[config.mk]
export PLATFORM = ihp-sg13g2
export DESIGN_NAME = isp_raw_reader
export DESIGN_NICKNAME = d
export VERILOG_FILES = /design/src/rtl/isp_pkg.sv /design/src/rtl/isp_word_fifo.sv /design/src/rtl/isp_raw_reader.sv
export SDC_FILE = /design/constraint.sdc
export NUM_CORES = 1
export LEC_CHECK = 0
export BUFFER_PORTS_ARGS = -buffer_cell sg13g2_buf_2
export CORE_MARGIN = 20
export CORE_UTILIZATION = 64
export DETAILED_ROUTE_END_ITERATION = 12
export GPL_TIMING_DRIVEN = 1
export PLACE_DENSITY = 0.95
export SYNTH_ARGS = -nofsm -noshare
export SYNTH_HDL_FRONTEND = slang
export SYNTH_HIERARCHICAL = 1
export SYNTH_SLANG_ARGS = --single-unit
[constraint.sdc]
create_clock -name clk -period 5.4 [get_ports clk]
set_input_delay 1.08 -clock clk [delete_from_list [all_inputs] [get_ports clk]]
set_output_delay 1.08 -clock clk [all_outputs]
set_load 0.02 [all_outputs]
[src/rtl/isp_pkg.sv]
`default_nettype none
// ============================================================================
//  Module   : isp_pkg
//  Purpose  : Shared types for the raw-frame reader: the 64-bit RAM word,
//             the fetched-word FIFO entry and the fetch FSM state encoding.
//  Revision : 1.0  initial release
// ============================================================================
package isp_pkg;

    localparam int PIXELS_PER_WORD = 4;

    typedef logic [63:0] raw_word_t;

    // One fetched RAM word plus the lane range to emit and its frame position.
    typedef struct packed {
        raw_word_t  word;
        logic [1:0] lane_lo;
        logic [1:0] lane_hi;
        logic       row_first;
        logic       row_last;
        logic       frame_first;
        logic       frame_last;
    } fetch_entry_t;

    typedef enum logic [1:0] {
        IDLE  = 2'd0,
        FETCH = 2'd1,
        DRAIN = 2'd2
    } fetch_state_t;

endpackage
`default_nettype wire

[src/rtl/isp_word_fifo.sv]
`default_nettype none
// ============================================================================
//  Module   : isp_word_fifo
//  Purpose  : Synchronous FIFO of fetch entries with first-word fall-through
//             head output. A push on a full FIFO is accepted only together
//             with a pop, leaving occupancy unchanged.
//  Revision : 1.0  initial release
// ============================================================================
module isp_word_fifo
    import isp_pkg::*;
#(
    parameter int DEPTH = 4
)
(
    input  logic         clk,
    input  logic         rst_n,
    input  logic         push,
    input  fetch_entry_t din,
    input  logic         pop,
    output fetch_entry_t dout,
    output logic         full,
    output logic         empty
);

    localparam int c_AW = $clog2(DEPTH);

    fetch_entry_t     r_mem [DEPTH];
    logic [c_AW-1:0]  r_wr_ptr;
    logic [c_AW-1:0]  r_rd_ptr;
    logic [c_AW:0]    r_count;
    logic             w_do_push;
    logic             w_do_pop;

    assign full      = (r_count == (c_AW+1)'(DEPTH));
    assign empty     = (r_count == '0);
    assign w_do_pop  = pop && !empty;
    assign w_do_push = push && (!full || w_do_pop);
    assign dout      = r_mem[r_rd_ptr];

    // Storage array: written on every accepted push, never reset.
    always_ff @(posedge clk) begin
        if (w_do_push) begin
            r_mem[r_wr_ptr] <= din;
        end
    end

    // Pointers and occupancy; depth is a power of two so pointers wrap freely.
    always_ff @(posedge clk or negedge rst_n) begin
        if (!rst_n) begin
            r_wr_ptr <= '0;
            r_rd_ptr <= '0;
            r_count  <= '0;
        end else begin
            if (w_do_push) r_wr_ptr <= r_wr_ptr + 1'b1;
            if (w_do_pop)  r_rd_ptr <= r_rd_ptr + 1'b1;
            case ({w_do_push, w_do_pop})
                2'b10:   r_count <= r_count + 1'b1;
                2'b01:   r_count <= r_count - 1'b1;
                default: r_count <= r_count;
            endcase
        end
    end

endmodule
`default_nettype wire

[src/rtl/isp_raw_reader.sv]
`default_nettype none
// ============================================================================
//  Module   : isp_raw_reader
//  Purpose  : Fetches a cropped window of a packed raw Bayer frame from a
//             64-bit word RAM and streams it one pixel per handshake with
//             sof/eol/eof markers and Bayer phase.
//  Revision : 1.0  initial release
// ============================================================================
module isp_raw_reader
    import isp_pkg::*;
#(
    parameter int PIXEL_WIDTH = 16,
    parameter int FIFO_DEPTH  = 4
)
(
    input  logic                   clk,
    input  logic                   rst_n,
    input  logic                   new_frame,
    input  logic [31:0]            frame_base_addr,
    input  logic [15:0]            raw_width,
    input  logic [9:0]             top_margin,
    input  logic [9:0]             left_margin,
    input  logic [15:0]            crop_height,
    input  logic [15:0]            crop_width,
    output logic [31:0]            read_address,
    input  logic [63:0]            read_data,
    output logic                   pix_valid,
    input  logic                   pix_ready,
    output logic [PIXEL_WIDTH-1:0] pix_data,
    output logic                   pix_sof,
    output logic                   pix_eol,
    output logic                   pix_eof,
    output logic [1:0]             pix_phase,
    output logic                   busy,
    output logic                   frame_done
);

    // ---------------- fetch side ----------------
    fetch_state_t r_state, w_state_next;
    logic [31:0]  r_read_address;
    logic [31:0]  r_row_start;      // address of the first cropped word of the current row
    logic [31:0]  r_stride;         // words per stored row
    logic [14:0]  r_span;           // last word index within a cropped row
    logic [14:0]  r_wcol;
    logic [1:0]   r_lane_lo_cfg;
    logic [1:0]   r_lane_hi_cfg;
    logic [15:0]  r_rows_left;
    logic [9:0]   r_skip;           // rows still to step over before row top_margin
    logic         r_first_row;
    logic         r_addr_valid;     // read_address points at a word still to be pushed

    logic [16:0]  w_last_col;
    logic [14:0]  w_word_lo;
    logic [14:0]  w_word_hi;
    logic [31:0]  w_first_addr;
    logic [31:0]  w_next_row_start;
    logic         w_row_end;
    logic         w_frame_end;
    logic         w_push;
    fetch_entry_t w_push_entry;
    logic         w_unused_bits;

    // ---------------- FIFO / unpack side ----------------
    fetch_entry_t w_head;
    logic         w_full;
    logic         w_empty;
    logic         w_pop;
    logic         w_load;
    logic         w_emit;
    logic [1:0]   w_lane;
    logic         w_last_lane;
    logic         w_sof_n;
    logic         w_eol_n;
    logic         w_eof_n;
    raw_word_t    w_shifted;
    logic         w_eof_accept;

    logic [1:0]             r_lane;
    logic                   r_lane_busy;
    logic                   r_row_par;
    logic                   r_pix_valid;
    logic [PIXEL_WIDTH-1:0] r_pix_data;
    logic                   r_pix_sof;
    logic                   r_pix_eol;
    logic                   r_pix_eof;
    logic [1:0]             r_pix_phase;
    logic                   r_frame_done;

    assign w_unused_bits    = &{1'b0, raw_width[1:0]};

    assign w_last_col       = 17'(left_margin) + 17'(crop_width) - 17'd1;
    assign w_word_lo        = 15'(left_margin[9:2]);
    assign w_word_hi        = w_last_col[16:2];
    assign w_first_addr     = frame_base_addr + 32'(w_word_lo);
    assign w_next_row_start = r_row_start + r_stride;
    assign w_row_end        = (r_wcol == r_span);
    assign w_frame_end      = w_row_end && (r_rows_left == 16'd1);
    assign w_eof_accept     = r_pix_valid && pix_ready && r_pix_eof;

    // Fetch FSM state register.
    always_ff @(posedge clk or negedge rst_n) begin
        if (!rst_n) r_state <= IDLE;
        else        r_state <= w_state_next;
    end

    // Fetch FSM next state, push strobe and the entry built from the RAM word.
    always_comb begin
        w_state_next             = r_state;
        w_push                   = 1'b0;
        w_push_entry.word        = read_data;
        w_push_entry.lane_lo     = (r_wcol == '0) ? r_lane_lo_cfg : 2'd0;
        w_push_entry.lane_hi     = w_row_end ? r_lane_hi_cfg : 2'd3;
        w_push_entry.row_first   = (r_wcol == '0);
        w_push_entry.row_last    = w_row_end;
        w_push_entry.frame_first = (r_wcol == '0) && r_first_row;
        w_push_entry.frame_last  = w_frame_end;
        case (r_state)
            IDLE: begin
                if (new_frame) w_state_next = FETCH;
            end
            FETCH: begin
                if (r_addr_valid && !w_full) begin
                    w_push = 1'b1;
                    if (w_frame_end) w_state_next = DRAIN;
                end
            end
            DRAIN: begin
                if (w_eof_accept) w_state_next = IDLE;
            end
            default: w_state_next = IDLE;
        endcase
    end

    // Config latch and address walk: rows advance by adding the stride, never multiplying.
    always_ff @(posedge clk or negedge rst_n) begin
        if (!rst_n) begin
            r_read_address <= '0;
            r_row_start    <= '0;
            r_stride       <= '0;
            r_span         <= '0;
            r_wcol         <= '0;
            r_lane_lo_cfg  <= '0;
            r_lane_hi_cfg  <= '0;
            r_rows_left    <= '0;
            r_skip         <= '0;
            r_first_row    <= 1'b0;
            r_addr_valid   <= 1'b0;
        end else if (r_state == IDLE) begin
            if (new_frame) begin
                r_row_start   <= w_first_addr;
                r_stride      <= 32'(raw_width[15:2]);
                r_span        <= w_word_hi - w_word_lo;
                r_wcol        <= '0;
                r_lane_lo_cfg <= left_margin[1:0];
                r_lane_hi_cfg <= w_last_col[1:0];
                r_rows_left   <= crop_height;
                r_first_row   <= 1'b1;
                r_skip        <= top_margin;
                if (top_margin == '0) begin
                    r_read_address <= w_first_addr;
                    r_addr_valid   <= 1'b1;
                end else begin
                    r_addr_valid   <= 1'b0;
                end
            end
        end else if (r_state == FETCH) begin
            if (r_skip != '0) begin
                r_row_start <= w_next_row_start;
                r_skip      <= r_skip - 10'd1;
                if (r_skip == 10'd1) begin
                    r_read_address <= w_next_row_start;
                    r_addr_valid   <= 1'b1;
                end
            end else if (w_push) begin
                if (w_row_end) begin
                    r_wcol      <= '0;
                    r_first_row <= 1'b0;
                    r_rows_left <= r_rows_left - 16'd1;
                    if (w_frame_end) begin
                        r_addr_valid <= 1'b0;
                    end else begin
                        r_row_start    <= w_next_row_start;
                        r_read_address <= w_next_row_start;
                    end
                end else begin
                    r_wcol         <= r_wcol + 15'd1;
                    r_read_address <= r_read_address + 32'd1;
                end
            end
        end
    end

    isp_word_fifo #(
        .DEPTH (FIFO_DEPTH)
    ) u_fifo (
        .clk   (clk),
        .rst_n (rst_n),
        .push  (w_push),
        .din   (w_push_entry),
        .pop   (w_pop),
        .dout  (w_head),
        .full  (w_full),
        .empty (w_empty)
    );

    // Unpacker selection: current lane of the head entry and its markers.
    always_comb begin
        w_load      = !r_pix_valid || pix_ready;
        w_emit      = w_load && !w_empty;
        w_lane      = r_lane_busy ? r_lane : w_head.lane_lo;
        w_last_lane = (w_lane == w_head.lane_hi);
        w_pop       = w_emit && w_last_lane;
        w_sof_n     = w_head.frame_first && !r_lane_busy;
        w_eol_n     = w_head.row_last && w_last_lane;
        w_eof_n     = w_eol_n && w_head.frame_last;
        w_shifted   = w_head.word << (32'(w_lane) * PIXEL_WIDTH);
    end

    // Output register: reloads only when empty or accepted, so stalls hold it stable.
    always_ff @(posedge clk or negedge rst_n) begin
        if (!rst_n) begin
            r_pix_valid  <= 1'b0;
            r_pix_data   <= '0;
            r_pix_sof    <= 1'b0;
            r_pix_eol    <= 1'b0;
            r_pix_eof    <= 1'b0;
            r_pix_phase  <= '0;
            r_lane       <= '0;
            r_lane_busy  <= 1'b0;
            r_row_par    <= 1'b0;
            r_frame_done <= 1'b0;
        end else begin
            r_frame_done <= w_eof_accept;
            if (r_state == IDLE && new_frame) begin
                r_row_par <= top_margin[0];
            end else if (w_emit && w_eol_n) begin
                r_row_par <= ~r_row_par;
            end
            if (w_load) begin
                r_pix_valid <= w_emit;
            end
            if (w_emit) begin
                r_pix_data  <= w_shifted[63 -: PIXEL_WIDTH];
                r_pix_sof   <= w_sof_n;
                r_pix_eol   <= w_eol_n;
                r_pix_eof   <= w_eof_n;
                r_pix_phase <= {r_row_par, w_lane[0]};
                if (w_last_lane) begin
                    r_lane_busy <= 1'b0;
                end else begin
                    r_lane      <= w_lane + 2'd1;
                    r_lane_busy <= 1'b1;
                end
            end
        end
    end

    assign read_address = r_read_address;
    assign pix_valid    = r_pix_valid;
    assign pix_data     = r_pix_data;
    assign pix_sof      = r_pix_sof;
    assign pix_eol      = r_pix_eol;
    assign pix_eof      = r_pix_eof;
    assign pix_phase    = r_pix_phase;
    assign busy         = (r_state != IDLE);
    assign frame_done   = r_frame_done;

endmodule
`default_nettype wire

==> results.sh, run 1 <==
export IMPL_outcome="finished, violations left"
export IMPL_violations="fanout limit"
export IMPL_cap_violations=0
export IMPL_final_area_mm2=0.0534
export IMPL_setup_viol=0
export IMPL_peakVddDrop_v=0.00629
export IMPL_final_antenna_net_count=0
export IMPL_die_height_um=314
export IMPL_drcViolationCount=0
export IMPL_synth_cells=2450
export IMPL_slew_headroom_pct=69.4
export IMPL_clkTransAtPathRegs_ns=0.03
export IMPL_min_period_over_period_pct=70.5
export IMPL_startpoint_type="flop"
export IMPL_endpoint_kind="flop"
export IMPL_grt_max_degree=17
export IMPL_antenna_cells=0
export IMPL_nWellTaps=0
export IMPL_drt_vias_per_instance=7.52
export IMPL_cts_root_buf="buf_8"
export IMPL_port_buffers=221
export IMPL_grt_total_usage_pct=15.0
export IMPL_dpl_hpwl_mm=79.7
export IMPL_wl_metal3_mm=45.6
export IMPL_routed_wl_mm=116
export IMPL_core_area_mm2=0.0733
export IMPL_finalHoldViolations=0
export IMPL_min_path_type="reg2reg"
export IMPL_finClkSkew_ns=0.0299
export IMPL_grt_pass1_vias=21000
export IMPL_slew_violations=0
export IMPL_drive_gt1_share_pct=11.3
export IMPL_cts_sinks=460
export IMPL_post_route_min_period_ns=3.81
export IMPL_grt_pass1_wl_mm=170
export IMPL_n_fill_cell=2636
export IMPL_initial_utilization_pct=65.4
export IMPL_cts_tree="built"
export IMPL_max_freq_mhz=263
export IMPL_place_gp_congestion=0.552
export IMPL_worst_pin_slew_ns=0.767
export IMPL_avgSynthCellArea_um2=19.6
export IMPL_area_growth_synth_to_final_pct=11.5
export IMPL_leakage_nw=1710
export IMPL_arrival_ns=4.08
export IMPL_metal4WireLength_mm=11.6
export IMPL_path_class="reg2reg"
export IMPL_numCtsBuffers=75
export IMPL_cts_htree_levels=4
export IMPL_antenna_found_initial=0
export IMPL_placed_area_mm2=0.0497
export IMPL_final_nets=3101
export IMPL_fanout_violations=1
export IMPL_power_density_mw_per_mm2=259
export IMPL_num_io_pins=224
export IMPL_place_ws_ns=1.50
export IMPL_insertion_delay_ns=0.41
export IMPL_rsz0062_at_grt="false"
export IMPL_hold_ws_ns=0.288
export IMPL_drt_iter0_markers=2357
export IMPL_finalSetupTns_ns=0
export IMPL_required_ns=5.68
export IMPL_wire_per_inst_um=39.5
export IMPL_crit_fanout=8
export IMPL_dr_pass1_iters=5
export IMPL_die_area_mm2=0.0983
export IMPL_cts_setup_buffers=0
export IMPL_synth_area_mm2=0.0479
export IMPL_clk_path_buf_depth=3
export IMPL_cts_hold_buf=0
export IMPL_die_w_um=314
export IMPL_row_count=71
export IMPL_setup_ws_ns=1.59
export IMPL_vias=22100
export IMPL_wl_metal2_mm=58.6
export IMPL_ctsResizeCount=0
export IMPL_ys_warn_count=4
export IMPL_overflow=0
[critical path, stage by stage (launching register included)]
cell      delay (ns)
dfrbpq_1        0.20
buf_1           0.30
buf_1           0.36
mux4_1          0.34
mux2_1          0.19
xor2_1          0.12
nor3_1          0.49
nor2b_2         0.16
nand2_2         0.09
nand3_1         0.61
buf_1           0.32
buf_1           0.27
mux2_1          0.21
[layout by cell type (no fill, tap or decap), drive strengths merged]
cell type  instances
buf              482
dfrbpq           460
mux2             329
tiehi            284
o21ai            217
nand2            168
nor2             148
a21oi            108
xnor2             95
mux4              87
inv               76
xor2              75
nand3             57
nor3              57
and2              46
a22oi             36
a21o              29
nor4              29
a221oi            26
or2               26
nand2b            24
nand4             23
nor2b             15
and3              13
and4              10
or3                8
or4                6
nand3b             4
[final cells by class]
cell class	count	area [µm²]	share of cell area, %
tie	284	2060	3.86
clock inverter	1	10.9	0.0204
sequential	460	22500	42.2
clock buffer	81	3650	6.84
timing repair buffer	401	3310	6.20
multi-input combinational	1636	21400	40.1
inverter	75	414	0.775
[path summary, 6_finish.rpt]
check	start	endpoint	slack, ns	cells after the start
hold / removal	r_state[1]	r_state[0]	0.29	1
max in group asynchronous	rst_n	read_address[30]	3.15	6
setup reg to reg	u_fifo/r_rd_ptr[0]	u_fifo/r_mem[0][47]	1.59	12
hold reg to reg	r_state[1]	r_state[0]	0.29	1
min in group asynchronous	rst_n	r_row_start[1]	0.93	1
setup / recovery	u_fifo/r_rd_ptr[0]	u_fifo/r_mem[0][47]	1.59	12
[registers in the layout (all words and copies together), names as in the netlist, 3 cells and up]
name and cells:
read_address 32, r_stride 14, r_row_start 32, u_fifo/r_mem 284, pix_data 16, r_rows_left 16
r_skip 10, r_span 15, r_wcol 15, u_fifo/r_count 3
[metal layers]
layer   track usage (%)  share of wire [%]  up-vias
Metal5                0               0.22        -
Metal4             1.35                 10       32
Metal3             20.6                 39     1614
Metal2             40.3                 51    10800
Metal1                -                  -     9699
[where the power goes]
group          switching, mW  total, mW  internal, mW
logic                   1.81       3.68          1.87
clock network           1.11       3.28          2.17
registers              0.680       6.86          6.18
[metrics by stage]
step | cells | util [%] | total power [mW]
2_1_floorplan | 2733 | - | 9.40
3_3_place_gp | 2856 | 67.8 | 10.0
3_5_place_dp | 2856 | 67.8 | 10.3
4_1_cts | 2938 | 72.8 | 13.7
5_1_grt | 2938 | 72.8 | 14.2
6_report | 2938 | 72.8 | 13.8
Power figures use the tool's default switching activity.
==> run 2: changes to the inputs <==
- CORE_UTILIZATION: 64 -> 55
- PLACE_DENSITY: 0.95 -> 0.9
- clock period: 5.4 -> 3.4 ns (I/O delays scaled with it)
==> results.sh, run 2 (same netlist as run 1, synthesis figures left out) <==
export IMPL_rsz0062_at_grt="false"
export IMPL_r2r_end="u_fifo/r_mem[3][46]"
export IMPL_required_ns=3.59
export IMPL_peakVddDrop_v=0.00817
export IMPL_cts_sinks=460
export IMPL_cts_setup_buffers=0
export IMPL_port_buffers=221
export IMPL_hold_path_endpoint="r_state[0]"
export IMPL_clkTransAtPathRegs_ns=0.03
export IMPL_cts_hold_buf=0
export IMPL_placed_area_mm2=0.0499
export IMPL_grt_pass1_wl_mm=159
export IMPL_crit_slowest_cell="or4_1"
export IMPL_p_int_mw=16.3
export IMPL_antenna_found_initial=0
export IMPL_drcViolationCount=0
export IMPL_outcome="finished, violations left"
export IMPL_arrival_ns=3.21
export IMPL_seqPwrFrac_pct=49.8
export IMPL_finalHoldViolations=0
export IMPL_startpoint_type="input pin"
export IMPL_r2r_cells=11
export IMPL_leakage_nw=2440
export IMPL_insertion_delay_ns=0.33
export IMPL_numCtsBuffers=75
export IMPL_setup_viol=0
export IMPL_row_count=77
export IMPL_finClkSkew_ns=0.0150
export IMPL_final_nets=3116
export IMPL_cts_root_buf="buf_16"
export IMPL_power_share_clock_pct=24.1
export IMPL_antenna_cells=0
export IMPL_die_area_mm2=0.112
export IMPL_num_io_pins=224
export IMPL_ctsResizeCount=0
export IMPL_area_growth_synth_to_final_pct=11.8
export IMPL_endpoint_kind="flop"
export IMPL_min_path_type="reg2reg"
export IMPL_initial_utilization_pct=55.8
export IMPL_fanout_violations=1
export IMPL_place_gp_congestion=0.567
export IMPL_clk_path_buf_depth=3
export IMPL_max_freq_mhz=331
export IMPL_wire_per_inst_um=36.3
export IMPL_dpl_hpwl_mm=77.7
export IMPL_n_fill_cell=3840
export IMPL_finalSetupTns_ns=0
export IMPL_layout_common_cells="460 x dfrbpq_1, 328 x mux2_1, 284 x tiehi"
export IMPL_final_antenna_net_count=0
export IMPL_die_height_um=335
export IMPL_routed_wl_mm=107
export IMPL_core_area_mm2=0.0858
export IMPL_cap_violations=0
export IMPL_grt_total_usage_pct=12.2
export IMPL_die_w_um=335
export IMPL_largest_register_ffs=284
export IMPL_cts_tree="built"
export IMPL_power_frac_comb_pct=26.2
export IMPL_nWellTaps=0
export IMPL_path_class="in2reg"
export IMPL_slew_headroom_pct=78.4
export IMPL_overflow=0
export IMPL_layout_commonest_cell="dfrbpq_1"
export IMPL_grt_max_degree=17
export IMPL_violations="fanout limit"
export IMPL_min_period_over_period_pct=88.8
export IMPL_worst_pin_slew_ns=0.541
export IMPL_drt_vias_per_instance=7.04
export IMPL_p_sw_share_pct=25.3
export IMPL_crit_chain="buf_2 > or4_1 > or2_1 > o21ai_1 > a221oi_1 > a221oi_1 > buf_1 > nand2_1 > and3_1 > a221oi_1 > xnor2_1 > nand2_2 > or4_1 > xor2_1 > o21ai_1"
export IMPL_final_area_mm2=0.0535
export IMPL_cts_htree_levels=4
export IMPL_dr_pass1_iters=5
export IMPL_post_route_min_period_ns=3.02
export IMPL_top_register="u_fifo/r_mem"
export IMPL_grt_pass1_vias=20300
export IMPL_power_density_mw_per_mm2=407
export IMPL_slew_violations=0
export IMPL_drive_gt1_share_pct=11.4
export IMPL_drt_iter0_markers=1682
export IMPL_switchingPower_mw=5.52
export IMPL_crit_fanout=8
export IMPL_vias=20800
export IMPL_regToRegSetupSlack_ns=0.54
export IMPL_cpPeakStageDelay_ns=0.32
export IMPL_hp_start="r_state[1]"
export IMPL_crit_top_cell="a221oi_1"
export IMPL_r2r_start="u_fifo/r_rd_ptr[0]"
export IMPL_min_delay_path_depth=1
==> run 2: cell types whose count changed in the layout (fill, tap and decap cells not counted) <==
cell    previous run  this run
buf_1            180       190
buf_2            221       224
buf_8              1         0
buf_4              0         2
buf_16            80        81
==> run 2: final cells by class <==
| cell class | count | area [µm²] | area share, % |
|---|---|---|---|
| tie cells | 284 | 2060 | 3.85 |
| flip-flops and latches | 460 | 22500 | 42.1 |
| inverters | 75 | 414 | 0.773 |
| clock inverters | 1 | 10.9 | 0.0203 |
| multi-input cells | 1636 | 21400 | 40.0 |
| clock buffers | 81 | 3670 | 6.86 |
| repair buffers | 416 | 3440 | 6.42 |
==> run 2: worst max-delay path by stage <==
stage	from	to	slack, ns
final	left_margin[1]	r_span[14]	0.38
after global placement	left_margin[1]	r_span[14]	0.25
after global routing	left_margin[1]	r_span[14]	0.17
after detailed placement	left_margin[1]	r_span[14]	0.10
after CTS	left_margin[1]	r_span[14]	0.46
after floorplan	left_margin[1]	r_span[14]	0.49
==> run 2: worst max-delay path: cells and delay by family <==
family / cells / cell delay (ns)
xor+xnor: 2 / 0.32
simple gates: 6 / 1.13
buf+inv: 2 / 0.31
compound gates: 5 / 0.77
==> run 2: through the flow <==
step | hold slack, ns | cells | util (%) | setup WS [ns] | power (mW)
6_report | 0.281 | 2953 | 62.4 | 0.380 | 21.8
4_1_cts | 0.283 | 2953 | 62.4 | 0.457 | 21.7
5_1_grt | 0.300 | 2953 | 62.4 | 0.169 | 22.5
3_5_place_dp | 0.276 | 2871 | 58.1 | 0.101 | 16.3
3_3_place_gp | 0.268 | 2871 | 58.1 | 0.246 | 15.9
2_1_floorplan | 0.260 | 2733 | - | 0.488 | 14.9
==> run 2: per-layer routing <==
layer	track usage, %	routed length (µm)
Metal4	0.926	7480
Metal2	32.6	57000
Metal5	0	120
Metal3	17.0	42400
==> run 2: power by group through the flow <==
| stage | Combinational [mW] | Clock (mW) | Sequential, mW |
|---|---|---|---|
| floorplan | 4.53 | 0 | 10.4 |
| global placement | 5.26 | 0 | 10.7 |
| detailed placement | 5.46 | 0 | 10.8 |
| CTS | 5.63 | 5.22 | 10.8 |
| global route | 6.08 | 5.42 | 11.0 |
| finish | 5.70 | 5.24 | 10.8 |
==> run 3: changes to the inputs <==
- clock period: 3.4 -> 2.5 ns (I/O delays scaled with it)
==> results.sh, run 3 (same netlist as run 1, synthesis figures left out) <==
export IMPL_outcome="finished, violations left"
export IMPL_violations="fanout limit, setup timing"
export IMPL_initial_utilization_pct=55.8
export IMPL_min_period_over_period_pct=101
export IMPL_grt_max_degree=17
export IMPL_grt_total_usage_pct=12.6
export IMPL_cts_hold_buf=0
export IMPL_peakVddDrop_v=0.00709
export IMPL_placed_area_mm2=0.0509
export IMPL_finalHoldViolations=0
export IMPL_r2r_cells=10
export IMPL_grt_pass1_vias=21000
export IMPL_crit_fanout=4
export IMPL_setup_ws_ns=-0.0151
export IMPL_cap_violations=0
export IMPL_clk_path_buf_depth=3
export IMPL_cts_htree_levels=4
export IMPL_fanout_violations=1
export IMPL_final_nets=3256
export IMPL_cts_tree="built"
export IMPL_slew_headroom_pct=80.2
export IMPL_setup_worst_path_start="left_margin[1]"
export IMPL_grt_pass1_wl_mm=164
export IMPL_slew_violations=0
export IMPL_leakage_nw=2370
export IMPL_endpoint_kind="flop"
export IMPL_r2r_start="u_fifo/r_rd_ptr[0]"
export IMPL_wire_per_inst_um=36.1
export IMPL_routed_wl_mm=112
export IMPL_antenna_cells=0
export IMPL_place_ws_ns=-0.375
export IMPL_final_antenna_net_count=0
export IMPL_overflow=0
export IMPL_port_buffers=221
export IMPL_numCtsBuffers=75
export IMPL_required_ns=2.68
export IMPL_path_class="in2reg"
export IMPL_drt_iter0_markers=1771
export IMPL_place_gp_congestion=0.566
export IMPL_r2r_end="u_fifo/r_mem[3][36]"
export IMPL_core_area_mm2=0.0858
export IMPL_cts_root_buf="buf_16"
export IMPL_cts_sinks=460
export IMPL_largest_register_ffs=284
export IMPL_layout_commonest_cell="dfrbpq_1"
export IMPL_post_route_min_period_ns=2.52
export IMPL_final_area_mm2=0.0549
export IMPL_startpoint_type="input pin"
export IMPL_n_fill_cell=3725
export IMPL_hp_start="r_state[1]"
export IMPL_max_freq_mhz=398
export IMPL_rsz0062_at_grt="true"
export IMPL_regToRegSetupSlack_ns=0.06
export IMPL_nWellTaps=0
export IMPL_dp_cells=2995
export IMPL_clkTransAtPathRegs_ns=0.02
export IMPL_num_io_pins=224
export IMPL_final_util_pct=64.0
export IMPL_min_path_type="reg2reg"
export IMPL_die_w_um=335
export IMPL_row_count=77
export IMPL_area_growth_synth_to_final_pct=14.6
export IMPL_drcViolationCount=0
export IMPL_power_density_mw_per_mm2=545
export IMPL_hold_path_endpoint="r_state[0]"
export IMPL_instances_no_fill=3093
export IMPL_die_height_um=335
export IMPL_dr_pass1_iters=5
export IMPL_insertion_delay_ns=0.33
export IMPL_top_register="u_fifo/r_mem"
export IMPL_layout_common_cells="460 x dfrbpq_1, 328 x mux2_1, 291 x buf_1"
export IMPL_drive_gt1_share_pct=12.5
export IMPL_drt_vias_per_instance=6.99
export IMPL_vias=21600
export IMPL_antenna_found_initial=0
export IMPL_die_area_mm2=0.112
export IMPL_arrival_ns=2.70
export IMPL_min_delay_path_depth=1
export IMPL_setup_viol=1
export IMPL_dpl_hpwl_mm=80.6
export IMPL_worst_pin_slew_ns=0.496
export IMPL_finClkSkew_ns=0.0212
==> run 3: layer usage <==
layer,global-route usage (%),wire [µm],up-vias
Metal5,0,86,-
Metal2,33.2,58000,10300
Metal3,17.3,43600,1275
Metal4,1.98,9960,8
Metal1,-,-,10000
==> run 3: layout make-up <==
type                    instances  area [µm²]  area share (%)
flip-flops and latches        460       22500            41.1
multi-input cells            1636       21500            39.1
repair buffers                556        4710            8.59
clock buffers                  81        3670            6.69
tie cells                     284        2060            3.76
inverters                      75         414           0.754
clock inverters                 1        10.9          0.0198
==> run 3: repair_timing <==
item	CTS	global route
gates resized for setup	3	22
pin swaps	2	25
setup buffers	1	15
setup endpoints to repair	13	35
==> run 3: worst max path at each step <==
stage | end | slack, ns
detailed placement | r_span[12] | -0.38
finish | r_span[11] | -0.02
global route | r_span[11] | -0.17
floorplan | r_span[14] | -0.23
global placement | r_span[12] | -0.24
CTS | r_span[14] | 0.04
==> run 3: metrics by stage <==
stage	power, mW	TNS (ns)	hold WS, ns
after floorplan	20.3	-0.854	0.260
after global placement	21.8	-1.45	0.262
after detailed placement	22.3	-3.34	0.278
after CTS	29.7	0	0.278
after global routing	30.8	-0.832	0.306
final	29.9	-0.0151	0.291
==> run 3: where the power goes <==
| part | internal (mW) | switching [mW] |
|---|---|---|
| registers | 13.4 | 1.40 |
| clock network | 4.71 | 2.39 |
| logic | 4.18 | 3.87 |
| total | 22.2 | 7.67 |
==> run 3: critical path: stages <==
cell,delay [ns]
buf_16,0.06
or4_1,0.25
buf_1,0.09
buf_4,0.08
nor4_2,0.16
a21o_1,0.11
a221oi_1,0.04
buf_2,0.11
xnor2_1,0.13
buf_1,0.10
nor3_2,0.11
o21ai_1,0.07
a221oi_1,0.20
buf_2,0.14
a21oi_2,0.06
o21ai_1,0.09
buf_2,0.12
nand2b_2,0.08
xnor2_1,0.12
o21ai_1,0.10
